$ cat config.mk
export PLATFORM = ihp-sg13g2
export DESIGN_NAME = pq_pop_reader
export DESIGN_NICKNAME = d
export VERILOG_FILES = /design/src/rtl/pq_pkg.sv /design/src/rtl/pq_skid_buf.sv /design/src/rtl/pq_pop_reader.sv
export SDC_FILE = /design/constraint.sdc
export NUM_CORES = 1
export LEC_CHECK = 0
export ABC_AREA = 1
export BUFFER_PORTS_ARGS = -buffer_cell sg13g2_buf_1
export CAP_MARGIN = 20
export CORE_UTILIZATION = 55
export DETAILED_ROUTE_END_ITERATION = 16
export MAX_ROUTING_LAYER = Metal4
export PLACE_DENSITY = 0.84
export SLEW_MARGIN = 10
export SYNTH_ARGS = -nofsm -noshare
export SYNTH_HDL_FRONTEND = slang
export SYNTH_SLANG_ARGS = --single-unit
$ cat constraint.sdc
create_clock -name clk_i -period 2.2 [get_ports clk_i]
set_input_delay 0.22 -clock clk_i [delete_from_list [all_inputs] [get_ports clk_i]]
set_output_delay 0.22 -clock clk_i [all_outputs]
set_load 0.01 [all_outputs]
$ cat src/rtl/pq_pkg.sv
// Shared types for the array priority queue: cell layout and the engine FSM states.
package pq_pkg;
  localparam int DATA_WIDTH = 16;
  localparam int ID_WIDTH   = 3;

  typedef struct packed {
    logic [DATA_WIDTH-1:0] data;
    logic [ID_WIDTH-1:0]   id;
  } cell_t;

  typedef enum logic [1:0] {IDLE, RUN, DRAIN} pq_state_e;
endpackage

$ cat src/rtl/pq_skid_buf.sv
// Two-entry FIFO of queue cells; entry 0 is the registered head presented downstream.
module pq_skid_buf
  import pq_pkg::*;
(
  input  logic       clk,
  input  logic       rst,
  input  logic       push,
  input  logic       pop,
  input  cell_t      din,
  output cell_t      dout,
  output logic [1:0] cnt
);
  cell_t e0, e1;

  assign dout = e0;

  always_ff @(posedge clk or posedge rst) begin
    if (rst) begin
      e0  <= '0;
      e1  <= '0;
      cnt <= 2'd0;
    end else begin
      case ({push, pop})
        2'b10: begin
          if (cnt == 2'd0) e0 <= din;
          else             e1 <= din;
          cnt <= cnt + 2'd1;
        end
        2'b01: begin
          e0  <= e1;
          cnt <= cnt - 2'd1;
        end
        2'b11: begin
          // Occupancy unchanged: shift when full, otherwise replace the departing head.
          if (cnt == 2'd2) begin
            e0 <= e1;
            e1 <= din;
          end else begin
            e0 <= din;
          end
        end
        default: ;
      endcase
    end
  end
endmodule

$ cat src/rtl/pq_pop_reader.sv
// Read-side engine: pops qualifying queue heads into a skid buffer, streams them out
// and hands each delivered id back to the allocator.
module pq_pop_reader
  import pq_pkg::*;
#(
  parameter int DATA_WIDTH = pq_pkg::DATA_WIDTH,
  parameter int ID_WIDTH   = pq_pkg::ID_WIDTH,
  parameter int CNT_W      = 16
) (
  input  logic                  clk_i,
  input  logic                  rst_i,
  input  logic                  en_i,
  input  logic [DATA_WIDTH-1:0] thr_i,
  input  logic                  pq_empty_i,
  input  cell_t                 pq_head_i,
  output logic                  pq_pop_o,
  output logic                  out_valid_o,
  input  logic                  out_ready_i,
  output cell_t                 out_cell_o,
  output logic                  id_free_valid_o,
  output logic [ID_WIDTH-1:0]   id_free_o,
  output logic                  idle_o,
  output logic [CNT_W-1:0]      pop_cnt_o
);
  pq_state_e  state, state_nxt;
  logic [1:0] cnt;
  logic       fire;

  pq_skid_buf u_buf (
    .clk  (clk_i),
    .rst  (rst_i),
    .push (pq_pop_o),
    .pop  (fire),
    .din  (pq_head_i),
    .dout (out_cell_o),
    .cnt  (cnt)
  );

  assign out_valid_o = (cnt != 2'd0);
  assign fire        = out_valid_o && out_ready_i;
  // A full buffer still accepts a pop when its head leaves in the same cycle.
  assign pq_pop_o    = (state == RUN) && !pq_empty_i && (pq_head_i.data >= thr_i) &&
                       ((cnt != 2'd2) || fire);
  assign idle_o      = (state == IDLE) && (cnt == 2'd0);

  always_ff @(posedge clk_i or posedge rst_i) begin
    if (rst_i) state <= IDLE;
    else       state <= state_nxt;
  end

  always_comb begin
    state_nxt = state;
    case (state)
      IDLE:    if (en_i) state_nxt = RUN;
      RUN:     if (!en_i) state_nxt = DRAIN;
      DRAIN: begin
        if (en_i)                state_nxt = RUN;
        else if (cnt == 2'd0)    state_nxt = IDLE;
      end
      default: state_nxt = IDLE;
    endcase
  end

  always_ff @(posedge clk_i or posedge rst_i) begin
    if (rst_i) begin
      id_free_valid_o <= 1'b0;
      id_free_o       <= '0;
      pop_cnt_o       <= '0;
    end else begin
      id_free_valid_o <= fire;
      if (fire) begin
        id_free_o <= out_cell_o.id;
        pop_cnt_o <= pop_cnt_o + 1'b1;
      end
    end
  end
endmodule

After elaboration in Yosys (flattened, before gate mapping)
Index checks and enable logic that the tools add are counted.
- output and inout port bits: 42
- logic and storage cells: 54
- bits of input ports: 40
- bits in registers: 62
- magnitude comparators: 1
- eq/ne operators: 13
- add/sub/neg operators: 3
- mux-type cells: 12
- reductions and logical operators: 16
- operators by type and width (kind ; count):
    two-way mux 19 bit ; 4
    case mux 19 bit (3 select lines) ; 1
    case mux 19 bit (2 select lines) ; 1
    adder 16 x 1 -> 16 bit, second input constant ; 1
    >= comparator 16 bit ; 1
    inequality test 2 bit, second input constant ; 5
    == test 2 bit, second input constant ; 4
    two-way mux 2 bit ; 4
    case mux 2 bit (3 select lines) ; 1
    AND reduction 3 bit ; 2
    nonzero test 2 bit ; 3
    logical AND 1 bit ; 5
    == test 2 x 1 -> 1 bit, second input constant ; 2
    zero test 2 bit ; 2
    case mux 2 bit (2 select lines) ; 1
    inequality test 3 bit, second input constant ; 1
    nonzero test 3 bit ; 1
    adder 2 x 1 -> 2 bit, second input constant ; 1
    inequality test 2 x 1 -> 1 bit, second input constant ; 1
    AND reduction 2 bit ; 1
    subtractor 2 x 1 -> 2 bit, second input constant ; 1
    zero test 1 bit ; 1
    logical OR 1 bit ; 1

Depth between registers and ports, before layout
Gate-level depths: netlist of the first run.
- depth in word-level cells: 7
- mapped depth: 20
- depth with buffers taken out: 18

Hierarchy
A second synthesis of the first run with hierarchy kept.
- cell total of the unflattened synthesis: 395
- area, all modules: 5889.4 sq um
- modules (own cells, without submodules) (module ; cells an instance ; instances ; area each (sq um)):
    pq_skid_buf ; 240 ; 1 ; 3637.9
    pq_pop_reader ; 155 ; 1 ; 2251.6

Least setup slack after synthesis of the first run
No wires, ideal clock.
- kind: in2reg
- start point: input thr_i[3]
- end point: register u_buf.e0 (netlist bit u_buf.dout[12])
- setup time: 0.118 ns
- data required time: 2.082 ns
- path buffers: 2
- arrival time: 1.231 ns
- stages: 20
- slack: 0.851 ns
- path through: inv_2 > nor2_2 > nor2_1 > nand3_1 > nand2_1 > nand2_2 > nand2_2 > nand2_2 > nand2_2 > nand2_2 > nand2_2 > nand2_2 > nand2_2 > nand3_1 > buf_8 > nand2_2 > buf_8 > nand2_2 > nor2_2 > nor2b_1
- word-level cells in the longest chain between the ends: 6
- ends and longest elaborated chain (item ; RTL line ; source):
    start, declared ; pq_pop_reader.sv:13 ; input logic [DATA_WIDTH-1:0] thr_i,
    >= comparator 16 bit (*) ; pq_pop_reader.sv:42 ; assign pq_pop_o = (state == RUN) && !pq_empty_i && (pq_head_i.data >= thr_i) &&
    logical AND 1 bit (*) (2 in series) ; pq_pop_reader.sv:42 ;
    == test 2 bit or == test 2 x 1 -> 1 bit (tied branches) ; pq_skid_buf.sv:23 ; case ({push, pop})
    inequality test 2 bit (no source line) or nonzero test 3 bit (tied branches) ; - ;
    AND reduction 2 bit (no source line) ; - ;
    end signal, assigned ; pq_skid_buf.sv:25 ; if (cnt == 2'd0) e0 <= din;
    end signal, assigned ; pq_skid_buf.sv:39 ; e0 <= din;
    end, declared ; pq_skid_buf.sv:13 ; cell_t e0, e1;
Every way passes the cells marked *; elsewhere a longest branch is shown, timed or not.
A chain may end at the register's enable or synchronous reset.

Worst setup path after layout of the first run
- start point: register u_buf.cnt[0]
- end point: register u_buf.e0 (netlist bit u_buf.dout[14])
- word-level cells in the longest chain between the ends: 7
- ends and longest elaborated chain (item ; RTL line ; source):
    start, declared ; pq_skid_buf.sv:11 ; output logic [1:0] cnt
    start signal, assigned ; pq_skid_buf.sv:27 ; cnt <= cnt + 2'd1;
    start signal, assigned ; pq_skid_buf.sv:31 ; cnt <= cnt - 2'd1;
    nonzero test 2 bit ; pq_pop_reader.sv:39 ; assign out_valid_o = (cnt != 2'd0);
    logical AND 1 bit ; pq_pop_reader.sv:40 ; assign fire = out_valid_o && out_ready_i;
    logical OR 1 bit ; pq_pop_reader.sv:43 ; ((cnt != 2'd2) || fire);
    logical AND 1 bit ; pq_pop_reader.sv:42 ;
    == test 2 bit or == test 2 x 1 -> 1 bit (tied branches) ; pq_skid_buf.sv:23 ;
    inequality test 2 bit (no source line) or nonzero test 3 bit (tied branches) ; - ;
    AND reduction 2 bit (no source line) ; - ;
Several ways; a longest one is shown, not always the timed one.

==> results.md, run 1 <==
- Outcome: complete, but fails checks
- Failing checks: max-fanout violations
- Post-DP HPWL: 11330 µm
- Nets: 640
- Root Driver: buf_4
- Ratio of cells with drive above 1 in the final layout: 0.1333
- GPL Wtd Cong: 0.6401
- Max-fanout violation count: 1
- Post-synthesis sequential area ratio: 0.4432
- Post CTS Setup Buffer Count: 0
- Die area: 21500 µm²
- Die width: 146.6 µm
- Row count: 29
- CP max FO: 8
- Post-Syn Nets: 522
- Required @ worst endpoint: 2.40 ns
- Worst path slowest cell: buf_1
- Critical Path Source Type: flip-flop
- Commonest register cell after synthesis: dfrbpq_1
- CTS Hold Buffers Added: 0
- Relative slew slack: 0.8954
- Clk sink count: 62
- Clock Pin Slew Worst Setup and Hold Paths: 0.03 ns
- MaxCap Viol Count: 0
- Routed WL: 13990 µm
- Total CTS buffers: 17
- FF-to-FF path depth: 10
- Via-to-Cell Ratio: 5.910
- Max Freq: 0.5628 GHz
- H-tree Lvls: 4
- DR WL/cell: 23.31 µm
- Initial antenna violation count: 0
- Area Overhead vs Synth: 14.61%
- Post-synthesis area per instance: 14.22 µm²
- Pre-CTS worst setup slack: 0.3132 ns
- Hold Fails Final Rpt: 0
- Reg-to-Reg Start: u_buf.cnt[0]$_DFFE_PP0P_
- # Taps: 0
- Worst-Margin Slew: 0.2622 ns
- Die span in y: 146.6 µm
- DRC Markers: 0
- Core Area: 12210 µm²
- Worst setup path startpoint: u_buf.cnt[0]$_DFFE_PP0P_
- Worst setup margin: 0.4232 ns
- Critical path's largest stage delay: 0.23 ns
- Cell count after synthesis: 482
- Post-route insts no fill: 600
- Total global routing track utilization: 0.1295
- R2r setup slk: 0.42 ns
- Largest net degree at the start of global routing: 17
- Worst setup path endpoint: u_buf.dout[14]$_DFFE_PP0P_
- Initial cell density of the core: 0.5614
- Final antenna-violating net count: 0
- WHS: 0.03679 ns
- Io pins: 82
- Setup Total Neg Slack: 0 ns
- Vias: 3546
- PortBufs: 81
- Iter 0 DRT Violations: 304
- RSZ-0062 raised after global routing: no
- Syn Std Cell Area: 6853 µm²
- CP Data Arrival Time: 1.98 ns
- Grt total ovfl: 0
- Post_cts resized: 0
- Final period util: 0.8076
- Worst path cell trace: inv_2 > nand2_1 > nor2_1 > nor4_2 > buf_1 > nand3_1 > buf_1 > buf_1 > nand3b_1 > nor2b_1
- Clock skew: 0.004459 ns
- CTS tree: built
- Number of global-route vias before repair: 3593
- Synth Register Bits: 62
- Crit Path Category: reg2reg
- First-pass GRT wire length: 22700 µm
- Hold Path Class: in2reg
- Crit path top cell by count: buf_1
- Antenna cells: 0
- Synth Warn #: 1
- VDD IR max: 7.182 mV
- Leak Pwr: 314.8 nW
- DR pass1 iterations: 4
- Placed Cells incl. Taps: 581
- Critical R2R Capture: u_buf.dout[14]$_DFFE_PP0P_
- Setup crit end kind: flip-flop
- Clk Latency, worst-skew pair: 0.33 ns
- Setup violators final: 0
- Clk buf depth: 2
- Fin util: 0.6434
- Fin. max-slew vios: 0
- Pwr/cell area: 568.6 nW/µm²
- Final min period: 1.777 ns
- Yosys cell types: 29
-- Yosys cell counts (7+ instances only) --
cell type | count | area share
nand2_1 | 73 | 0.077
dfrbpq_1 | 62 | 0.44
nor2_1 | 42 | 0.044
inv_1 | 41 | 0.033
a21oi_1 | 31 | 0.041
nand3_1 | 31 | 0.041
nand2_2 | 30 | 0.048
o21ai_1 | 24 | 0.032
nor2b_1 | 23 | 0.030
nor2_2 | 22 | 0.035
nand4_1 | 20 | 0.032
buf_1 | 14 | 0.015
nand3b_1 | 13 | 0.024
xnor2_1 | 12 | 0.025
inv_2 | 7 | 0.0074
-- power by group --
| part | switching [W] | internal [W] | total, W |
|---|---|---|---|
| registers | 0.000203 | 0.00213 | 0.00233 |
| clock network | 0.000323 | 0.000550 | 0.000873 |
| logic | 0.000745 | 0.000515 | 0.00126 |
| total | 0.00127 | 0.00319 | 0.00447 |
-- state kept, by name, indices dropped and copies added, names as in the netlist --
name	flops
u_buf.cnt	2
pop_cnt_o	16
id_free_o	3
state	2
id_free_valid_o	1
u_buf.dout	19
u_buf.e1	19
-- routing by layer --
metal / part of all wire / up-vias / routed length [µm] / track usage
Metal5: 0 / - / 0 / -
Metal4: 0.035 / 0 / 496 / 0.002145
Metal3: 0.43 / 117 / 6073 / 0.1421
Metal2: 0.53 / 1592 / 7414 / 0.2402
Metal1: - / 1837 / - / -
-- cells in the final DEF, fill, tap and decap left out, types with 2 or more instances in the layout --
cell	count
a21oi_1	31
a22oi_1	5
and2_1	2
buf_1	127
buf_8	16
dfrbpq_1	62
inv_1	43
inv_2	7
nand2_1	73
nand2_2	30
nand2b_1	4
nand3_1	31
nand3b_1	13
nand4_1	20
nor2_1	42
nor2_2	22
nor2b_1	23
nor3_1	3
o21ai_1	24
xnor2_1	12
xor2_1	3
-- layout make-up --
class	instances	area [µm²]
inverters	48	274.0
clock buffers	17	391.9
multi-input cells	344	3219
fillers	644	4353
repair buffers	127	921.7
flip-flops and latches	62	3037
clock inverters	2	10.89
-- worst min-delay path by stage --
stage                         startpoint                   endpoint  slack (ns)  cells past startpoint
2_1_floorplan    u_buf.e1[0]$_DFFE_PP0P_    u_buf.e1[0]$_DFFE_PP0P_        0.28                      2
3_3_place_gp   pop_cnt_o[15]$_DFFE_PP0P_  pop_cnt_o[15]$_DFFE_PP0P_        0.27                      1
3_5_place_dp   pop_cnt_o[15]$_DFFE_PP0P_  pop_cnt_o[15]$_DFFE_PP0P_        0.28                      1
4_1_cts                             en_i       state[0]$_DFFE_PP0P_        0.03                      3
5_1_grt                             en_i       state[0]$_DFFE_PP0P_        0.03                      3
6_report                            en_i       state[0]$_DFFE_PP0P_        0.04                      3
-- logic make-up (layout without fill, tap and decap cells) --
group / Yosys count / count (layout) / share of synthesized area
compound gates: 61 / 61 / 0.08284
xor+xnor: 15 / 15 / 0.03177
buf+inv: 76 / 194 / 0.08711
flops: 62 / 62 / 0.4432
simple gates: 268 / 268 / 0.3551
-- metrics by stage --
step	area (µm²)	total power [W]
after floorplan	6853	0.003183
after global placement	7452	0.003537
after detailed placement	7452	0.003598
after CTS	7855	0.004477
after global routing	7855	0.004722
final	7855	0.004466
-- critical path, delay by kind of cell (launching register included) --
| kind | cells | cell delay, ns |
|---|---|---|
| and+or+nand+nor | 6 | 0.75 |
| buffers and inverters | 4 | 0.67 |
| DFF | 1 | 0.22 |
No activity file was read; power rests on OpenSTA's default activity.
==> inputs of run 2 (changes only) <==
- clock period: 2.2 -> 1.7 ns (I/O delays scaled with it)
==> run 2 against run 1 <==
Effect of this change: the run still ends with max-fanout violations unresolved; cell count rose by 2.2%; worst setup slack worse by 0.26 ns; total power up 29%; register-to-register slack worse by 0.24 ns; count of clock-buffer cells in the layout did not move; sequential share of layout area shrank 0.53 points; combinational power up 31%; largest cell class unchanged; flip-flop and latch count is the same.
==> results.md, run 2 (synthesis gave the netlist of run 1 again) <==
- Relative slew slack: 0.9090 (+0.01355)
- Placed Cells incl. Taps: 591 (+1.7%)
- DR pass1 iterations: 4 (unchanged)
- Pwr/cell area: 726.1 nW/µm² (+28%)
- Vias: 3570 (+0.68%)
- Worst path cell trace: inv_2 > nand2_1 > nor2_1 > nor4_2 > buf_2 > buf_1 > nand2_2 > inv_2 > buf_1
- Switch share: 0.2816 (-0.003071)
- Hold Fails Final Rpt: 0 (unchanged)
- Setup Total Neg Slack: 0 ns (unchanged)
- P_sw: 0.001628 W (+28%)
- Commonest non-fill, non-tap cell in the layout: buf_1
- Worst path slowest cell: dfrbpq_1
- Clk sink count: 62 (unchanged)
- Post-route insts no fill: 613 (+2.2%)
- Most frequent cells in the layout: buf_1 (136), nand2_1 (73), dfrbpq_1 (62)
- RSZ-0062 raised after global routing: no
- Routed WL: 13770 µm (-1.5%)
- Largest net degree at the start of global routing: 17 (unchanged)
- Final period util: 0.9057
- Clk pwr share: 0.194 (-0.002)
- Total global routing track utilization: 0.1282 (-0.001230)
- Critical Path Source Type: flip-flop
- MaxCap Viol Count: 0 (unchanged)
- CP max FO: 5 (-3)
- Via-to-Cell Ratio: 5.824 (-1.5%)
- GPL Wtd Cong: 0.6370 (-0.48%)
- Post-DP HPWL: 11190 µm (-1.2%)
- Metal2 Track Usage GR: 0.2435 (+0.003218)
- H-tree Lvls: 4 (unchanged)
- Most Crowded Layer GR: Metal2
- PortBufs: 81 (unchanged)
- WP buf/inv: 5 (+1)
- DRC Markers: 0 (unchanged)
- Final min period: 1.540 ns
- Ratio of cells with drive above 1 in the final layout: 0.1354 (+0.002066)
- Initial antenna violation count: 0 (unchanged)
- Worst setup margin: 0.1604 ns (-0.2628 ns)
- Clock Pin Slew Worst Setup and Hold Paths: 0.03 ns (about the same)
- Total internal power: 0.004154 W (+30%)
- First-pass GRT wire length: 22670 µm (-0.16%)
- Metal3 GRT Util: 0.1382 (-0.003920)
- Grt Metal4 use: 0 (-0.002145)
- DR WL/cell: 22.47 µm (-3.6%)
- Clk buf depth: 2 (unchanged)
- Row count: 29 (unchanged)
- # Taps: 0 (unchanged)
- Die span in y: 146.6 µm (unchanged)
- Antenna cells: 0 (unchanged)
- Crit-path leading delay family: buffers and inverters
- Worst-Margin Slew: 0.2282 ns (-0.03397 ns)
- Setup crit end kind: output pin
- Setup violators final: 0 (unchanged)
- Iter 0 DRT Violations: 263 (-13%)
- CTS tree: built
- Io pins: 82 (unchanged)
- Register area: 3037 µm² (unchanged)
- Max Freq: 0.6495 GHz
- CP Data Arrival Time: 1.37 ns (-0.61 ns)
- Fin. max-slew vios: 0 (unchanged)
- Initial cell density of the core: 0.5614 (unchanged)
- Max-fanout violation count: 1 (unchanged)
- Required @ worst endpoint: 1.53 ns (-0.87 ns)
- Critical path's largest stage delay: 0.22 ns (about the same)
- Total CTS buffers: 17 (unchanged)
- Crit Path Category: reg2out
- Combinational power share: 0.285 (+0.003)
- Clk Latency, worst-skew pair: 0.33 ns (about the same)
- Clock skew: 0.003557 ns (-0.0009021 ns)
- Area Overhead vs Synth: 16.20%
- Leak Pwr: 308.5 nW (-2.0%)
- Failing checks: max-fanout violations
- Core Area: 12210 µm² (unchanged)
- Die area: 21500 µm² (unchanged)
- VDD IR max: 10.88 mV (+51%)
- Final antenna-violating net count: 0 (unchanged)
- Filler cells: 652 (+1.2%)
- R2r setup slk: 0.18 ns (-0.24 ns)
- Register share of total power: 0.521 (about the same)
- Hold Path Class: in2reg
- Number of global-route vias before repair: 3611 (+0.50%)
- Outcome: complete, but fails checks
- Root Driver: buf_4
- Nets: 653 (+2.0%)
- Die width: 146.6 µm (unchanged)
- Pre-CTS worst setup slack: 0.01638 ns (-0.2969 ns)
- Multi-input gate area: 3219 µm² (unchanged)
- Grt total ovfl: 0 (unchanged)
## run 2: final timing paths
path                                           start                         to  cells past startpoint
setup / recovery            u_buf.cnt[0]$_DFFE_PP0P_                   pq_pop_o                      9
hold / removal                         pq_head_i[14]   u_buf.e1[14]$_DFFE_PP0P_                      3
setup reg to reg            u_buf.cnt[0]$_DFFE_PP0P_   u_buf.e1[18]$_DFFE_PP0P_                     11
hold reg to reg            pop_cnt_o[15]$_DFFE_PP0P_  pop_cnt_o[15]$_DFFE_PP0P_                      1
max in group asynchronous                      rst_i   id_free_o[2]$_DFFE_PP0P_                      4
min in group asynchronous                      rst_i  pop_cnt_o[10]$_DFFE_PP0P_                      2
## run 2: routing by layer
layer	vias to the layer above	wire length [µm]	part of all wire
Metal5	-	0	0
Metal4	0	472	0.034
Metal3	107	5915	0.43
Metal2	1590	7385	0.54
Metal1	1873	-	-
## run 2: layout make-up
type	count	area share
sequential	62	0.3814
inverter	48	0.03440
clock buffer	17	0.04921
timing repair buffer	140	0.1294
clock inverter	2	0.001367
multi-input combinational	344	0.4042
## run 2: timing repair
action,CTS,global route
gates resized for setup,0,0
endpoints found under the hold margin,1,0
endpoints found under the setup margin,0,1
setup buffers,0,2
hold buffers,1,0
## run 2: power by group through the flow
stage,Combinational (W),Sequential (W),Clock (W)
finish,0.00165,0.00301,0.00112
detailed placement,0.00164,0.00303,0
global placement,0.00158,0.00301,0
floorplan,0.00108,0.00303,0
CTS,0.00165,0.00301,0.00113
global route,0.00185,0.00307,0.00121
## run 2: worst min-delay path, stage by stage
cell,delay [ns]
buf_1,0.07
inv_2,0.05
o21ai_1,0.06
## run 2: stage by stage
| step | hold WS (ns) | power [W] | utilization | area [µm²] |
|---|---|---|---|---|
| detailed placement | 0.2724 | 0.004672 | 0.6167 | 7528 |
| global route | 0.03797 | 0.006128 | 0.6523 | 7963 |
| CTS | 0.03658 | 0.005801 | 0.6510 | 7947 |
| finish | 0.04507 | 0.005782 | 0.6523 | 7963 |
| global placement | 0.2675 | 0.004593 | 0.6167 | 7528 |
| floorplan | 0.2494 | 0.004119 | - | 6853 |
==> inputs of run 3 (changes only) <==
- ABC_AREA: 1 -> unset
- CORE_MARGIN: unset -> 24
- CORE_UTILIZATION: 55 -> 54
- PLACE_DENSITY: 0.84 -> 0.85
==> run 3 against run 2 <==
Effect of this change: the run ends with max-fanout violations, negative setup slack unresolved; global-route usage fell by 2.1 points; sequential share of layout area rose by 3.3 points; maximum frequency fell by 13%; clock skew fell by 0.00084 ns; flip-flop and latch count did not move; cell area fell by 7.7%; die area rose by 7.2%; count of clock-buffer cells in the layout did not move; critical path type unchanged; critical endpoint unchanged; largest cell class is now registers.
==> results.md, run 3 <==
- Post-synth top cells: dfrbpq_1 (62), inv_1 (55), nand2_1 (40), o21ai_1 (31)
- Number of global-route vias before repair: 3027 (-16%)
- Vias: 2978 (-17%)
- Crit-path leading delay family: simple AND/OR/NAND/NOR gates
- Most common cell in the netlist: dfrbpq_1
- Critical Path Source Type: flip-flop
- H-tree Lvls: 4 (unchanged)
- # Taps: 0 (unchanged)
- RSZ-0062 raised after global routing: yes
- Max-fanout violation count: 1 (unchanged)
- Synth Register Bits: 62 (unchanged)
- Crit path top cell by count: buf_8
- DR WL/cell: 26.35 µm (+17%)
- Die span in y: 151.8 µm (+3.5%)
- Outcome: complete, but fails checks
- WHS: 0.05039 ns (+0.005317 ns)
- Final period util: 1.044 (+0.1381)
- Die area: 23050 µm² (+7.2%)
- Worst path slowest cell: nor4_2
- Post-synthesis sequential area ratio: 0.5218 (+0.07861)
- Required @ worst endpoint: 1.53 ns (about the same)
- Leak Pwr: 230.0 nW (-25%)
- Root Driver: buf_4
- Worst-Margin Slew: 0.2512 ns (+0.02296 ns)
- Area Overhead vs Synth: 26.28%
- Clk sink count: 62 (unchanged)
- Routed WL: 13180 µm (-4.3%)
- CP Data Arrival Time: 1.60 ns (+0.23 ns)
- Post-synth top area cell: dfrbpq_1
- Antenna cells: 0 (unchanged)
- Hold Fails Final Rpt: 0 (unchanged)
- First-pass GRT wire length: 20250 µm (-11%)
- Hold Path Class: in2reg
- Initial antenna violation count: 0 (unchanged)
- Total internal power: 0.003656 W (-12%)
- Io pins: 82 (unchanged)
- Setup violators final: 16 (+16)
- Final antenna-violating net count: 0 (unchanged)
- Critical path's largest stage delay: 0.20 ns (-0.02 ns)
- GPL Wtd Cong: 0.6638 (+4.2%)
- Top cells by area, synth: dfrbpq_1 (52%), mux2_1 (6.5%), a221oi_1 (6.0%), inv_1 (5.1%), nand2_1 (5.0%)
- Clk buf depth: 2 (unchanged)
- Commonest register cell after synthesis: dfrbpq_1
- Filler cells: 446 (-32%)
- Iter 0 DRT Violations: 233 (-11%)
- DR pass1 iterations: 4 (unchanged)
- Clk pwr share: 0.239 (+0.045)
- Synth Warn #: 1 (unchanged)
- CTS tree: built
- WP buf/inv: 5 (unchanged)
- Setup crit end kind: output pin
- Row count: 26 (-10%)
- Relative slew slack: 0.8998 (-0.009156)
- CP max FO: 3 (-2)
- Clock skew: 0.002721 ns (-0.0008358 ns)
- Tot Pwr: 0.004657 W (-19%)
- Post-DP HPWL: 9768 µm (-13%)
- Total global routing track utilization: 0.1077 (-0.02058)
- Via-to-Cell Ratio: 5.956 (+2.3%)
- MaxCap Viol Count: 0 (unchanged)
- Final min period: 1.774 ns (+0.2348 ns)
- Max Freq: 0.5635 GHz (-13%)
- Grt total ovfl: 0 (unchanged)
- Crit Path Category: reg2out
- Post-Syn Nets: 380 (-27%)
- Total CTS buffers: 17 (unchanged)
- Pwr/cell area: 633.6 nW/µm² (-13%)
- Syn Std Cell Area: 5821 µm² (-15%)
- PortBufs: 81 (unchanged)
- Post-synthesis area per instance: 17.12 µm² (+20%)
- Nets: 540 (-17%)
- Fin util: 0.7213 (+0.06898)
- Switch share: 0.2148 (-0.06678)
- Synth top area share: 0.5218 (+0.07861)
- Combinational power share: 0.175 (-0.110)
- Worst path cell trace: nand2b_2 > buf_1 > nor2_2 > nand4_1 > nor4_2 > a221oi_1 > buf_2 > buf_8 > inv_4 > buf_8
- Most frequent cells in the layout: buf_1 (135), dfrbpq_1 (58), inv_1 (56)
- Register share of total power: 0.586 (+0.065)
- Die width: 151.8 µm (+3.5%)
- Yosys cell types: 28 (-3.4%)
- Initial cell density of the core: 0.5712 (+0.009840)
- Fin. max-slew vios: 0 (unchanged)
- Worst setup margin: -0.07448 ns (-0.2348 ns)
- Failing checks: max-fanout violations, negative setup slack
- Clock Pin Slew Worst Setup and Hold Paths: 0.03 ns (about the same)
- Core Area: 10190 µm² (-17%)
- VDD IR max: 5.923 mV (-46%)
- Cell count after synthesis: 340 (-29%)
- DRC Markers: 0 (unchanged)
- Ratio of cells with drive above 1 in the final layout: 0.1020 (-0.03340)
- Commonest non-fill, non-tap cell in the layout: buf_1
- Clk Latency, worst-skew pair: 0.33 ns (about the same)
- P_sw: 0.001000 W (-39%)
- Largest net degree at the start of global routing: 17 (unchanged)
==> run 3: final timing paths <==
kind / start / cells after the start / slack [ns] / to
worst max-delay path: state[1]$_DFFE_PP0P_ / 10 / -0.07 / pq_pop_o
worst min-delay path: pq_head_i[9] / 2 / 0.05 / u_buf.e1[9]$_DFFE_PP0P_
worst max register to register: state[1]$_DFFE_PP0P_ / 20 / -0.03 / state[1]$_DFFE_PP0P_
worst min register to register: id_free_o[0]$_DFFE_PP0P_ / 2 / 0.28 / id_free_o[0]$_DFFE_PP0P_
max in group asynchronous: rst_i / 4 / 1.06 / u_buf.dout[9]$_DFFE_PP0P_
min in group asynchronous: rst_i / 3 / 0.29 / id_free_o[2]$_DFFE_PP0P_
==> run 3: cell type report <==
cell class / count / area [µm²] / area share
sequential: 62 / 3045 / 0.4142
multi-input combinational: 210 / 2355 / 0.3204
timing repair buffer: 154 / 1243 / 0.1691
clock buffer: 17 / 391.9 / 0.05332
inverter: 55 / 304.8 / 0.04147
clock inverter: 2 / 10.89 / 0.001481
==> run 3: power groups by stage <==
| stage | Sequential, W | Combinational (W) | Clock (W) |
|---|---|---|---|
| 2_1_floorplan | 0.00277 | 0.000409 | 0 |
| 3_3_place_gp | 0.00273 | 0.000767 | 0 |
| 3_5_place_dp | 0.00274 | 0.000790 | 0 |
| 4_1_cts | 0.00273 | 0.000817 | 0.00112 |
| 5_1_grt | 0.00277 | 0.000928 | 0.00120 |
| 6_report | 0.00273 | 0.000817 | 0.00111 |
==> run 3: repair_timing <==
action | in CTS | in global routing
hold buffers | 1 | 0
resized for setup | 13 | 22
endpoints found under the hold margin | 2 | 0
endpoints found under the setup margin | 21 | 41
pin swaps | 4 | 6
gates cloned | 0 | 0
setup buffers | 28 | 10
==> run 3: cell families after synthesis <==
family / after synthesis / share of synthesized area
AO/OA/AOI/OAI: 65 / 0.1247
multiplexers: 21 / 0.06546
AND/OR/NAND/NOR: 102 / 0.1543
buffers and inverters: 68 / 0.07887
XOR/XNOR: 22 / 0.05486
flip-flops: 62 / 0.5218
==> run 3: metrics by stage <==
step	TNS, ns	setup WS [ns]	std cells	area, µm²
2_1_floorplan	0	0.2107	340	5821
3_3_place_gp	0	0.03974	445	6532
3_5_place_dp	-0.2339	-0.05443	445	6532
4_1_cts	0	0.009364	493	7196
5_1_grt	-3.720	-0.1799	500	7350
6_report	-0.1891	-0.07448	500	7350
==> run 3: worst register-to-register path, delay by kind of cell, from the launching register on <==
family,cells,stage delay [ns]
and+or+nand+nor,1,0.11
DFF,1,0.19
buffers and inverters,18,1.25
AOI/OAI and AO/OA,1,0.06
==> run 3: per-layer routing <==
layer   global-route usage  wire [µm]  vias to the layer above
Metal5                   -          0                        -
Metal4                   0        652                        0
Metal3              0.1159       5406                      116
Metal2              0.2047       7117                     1354
Metal1                   -          -                     1508
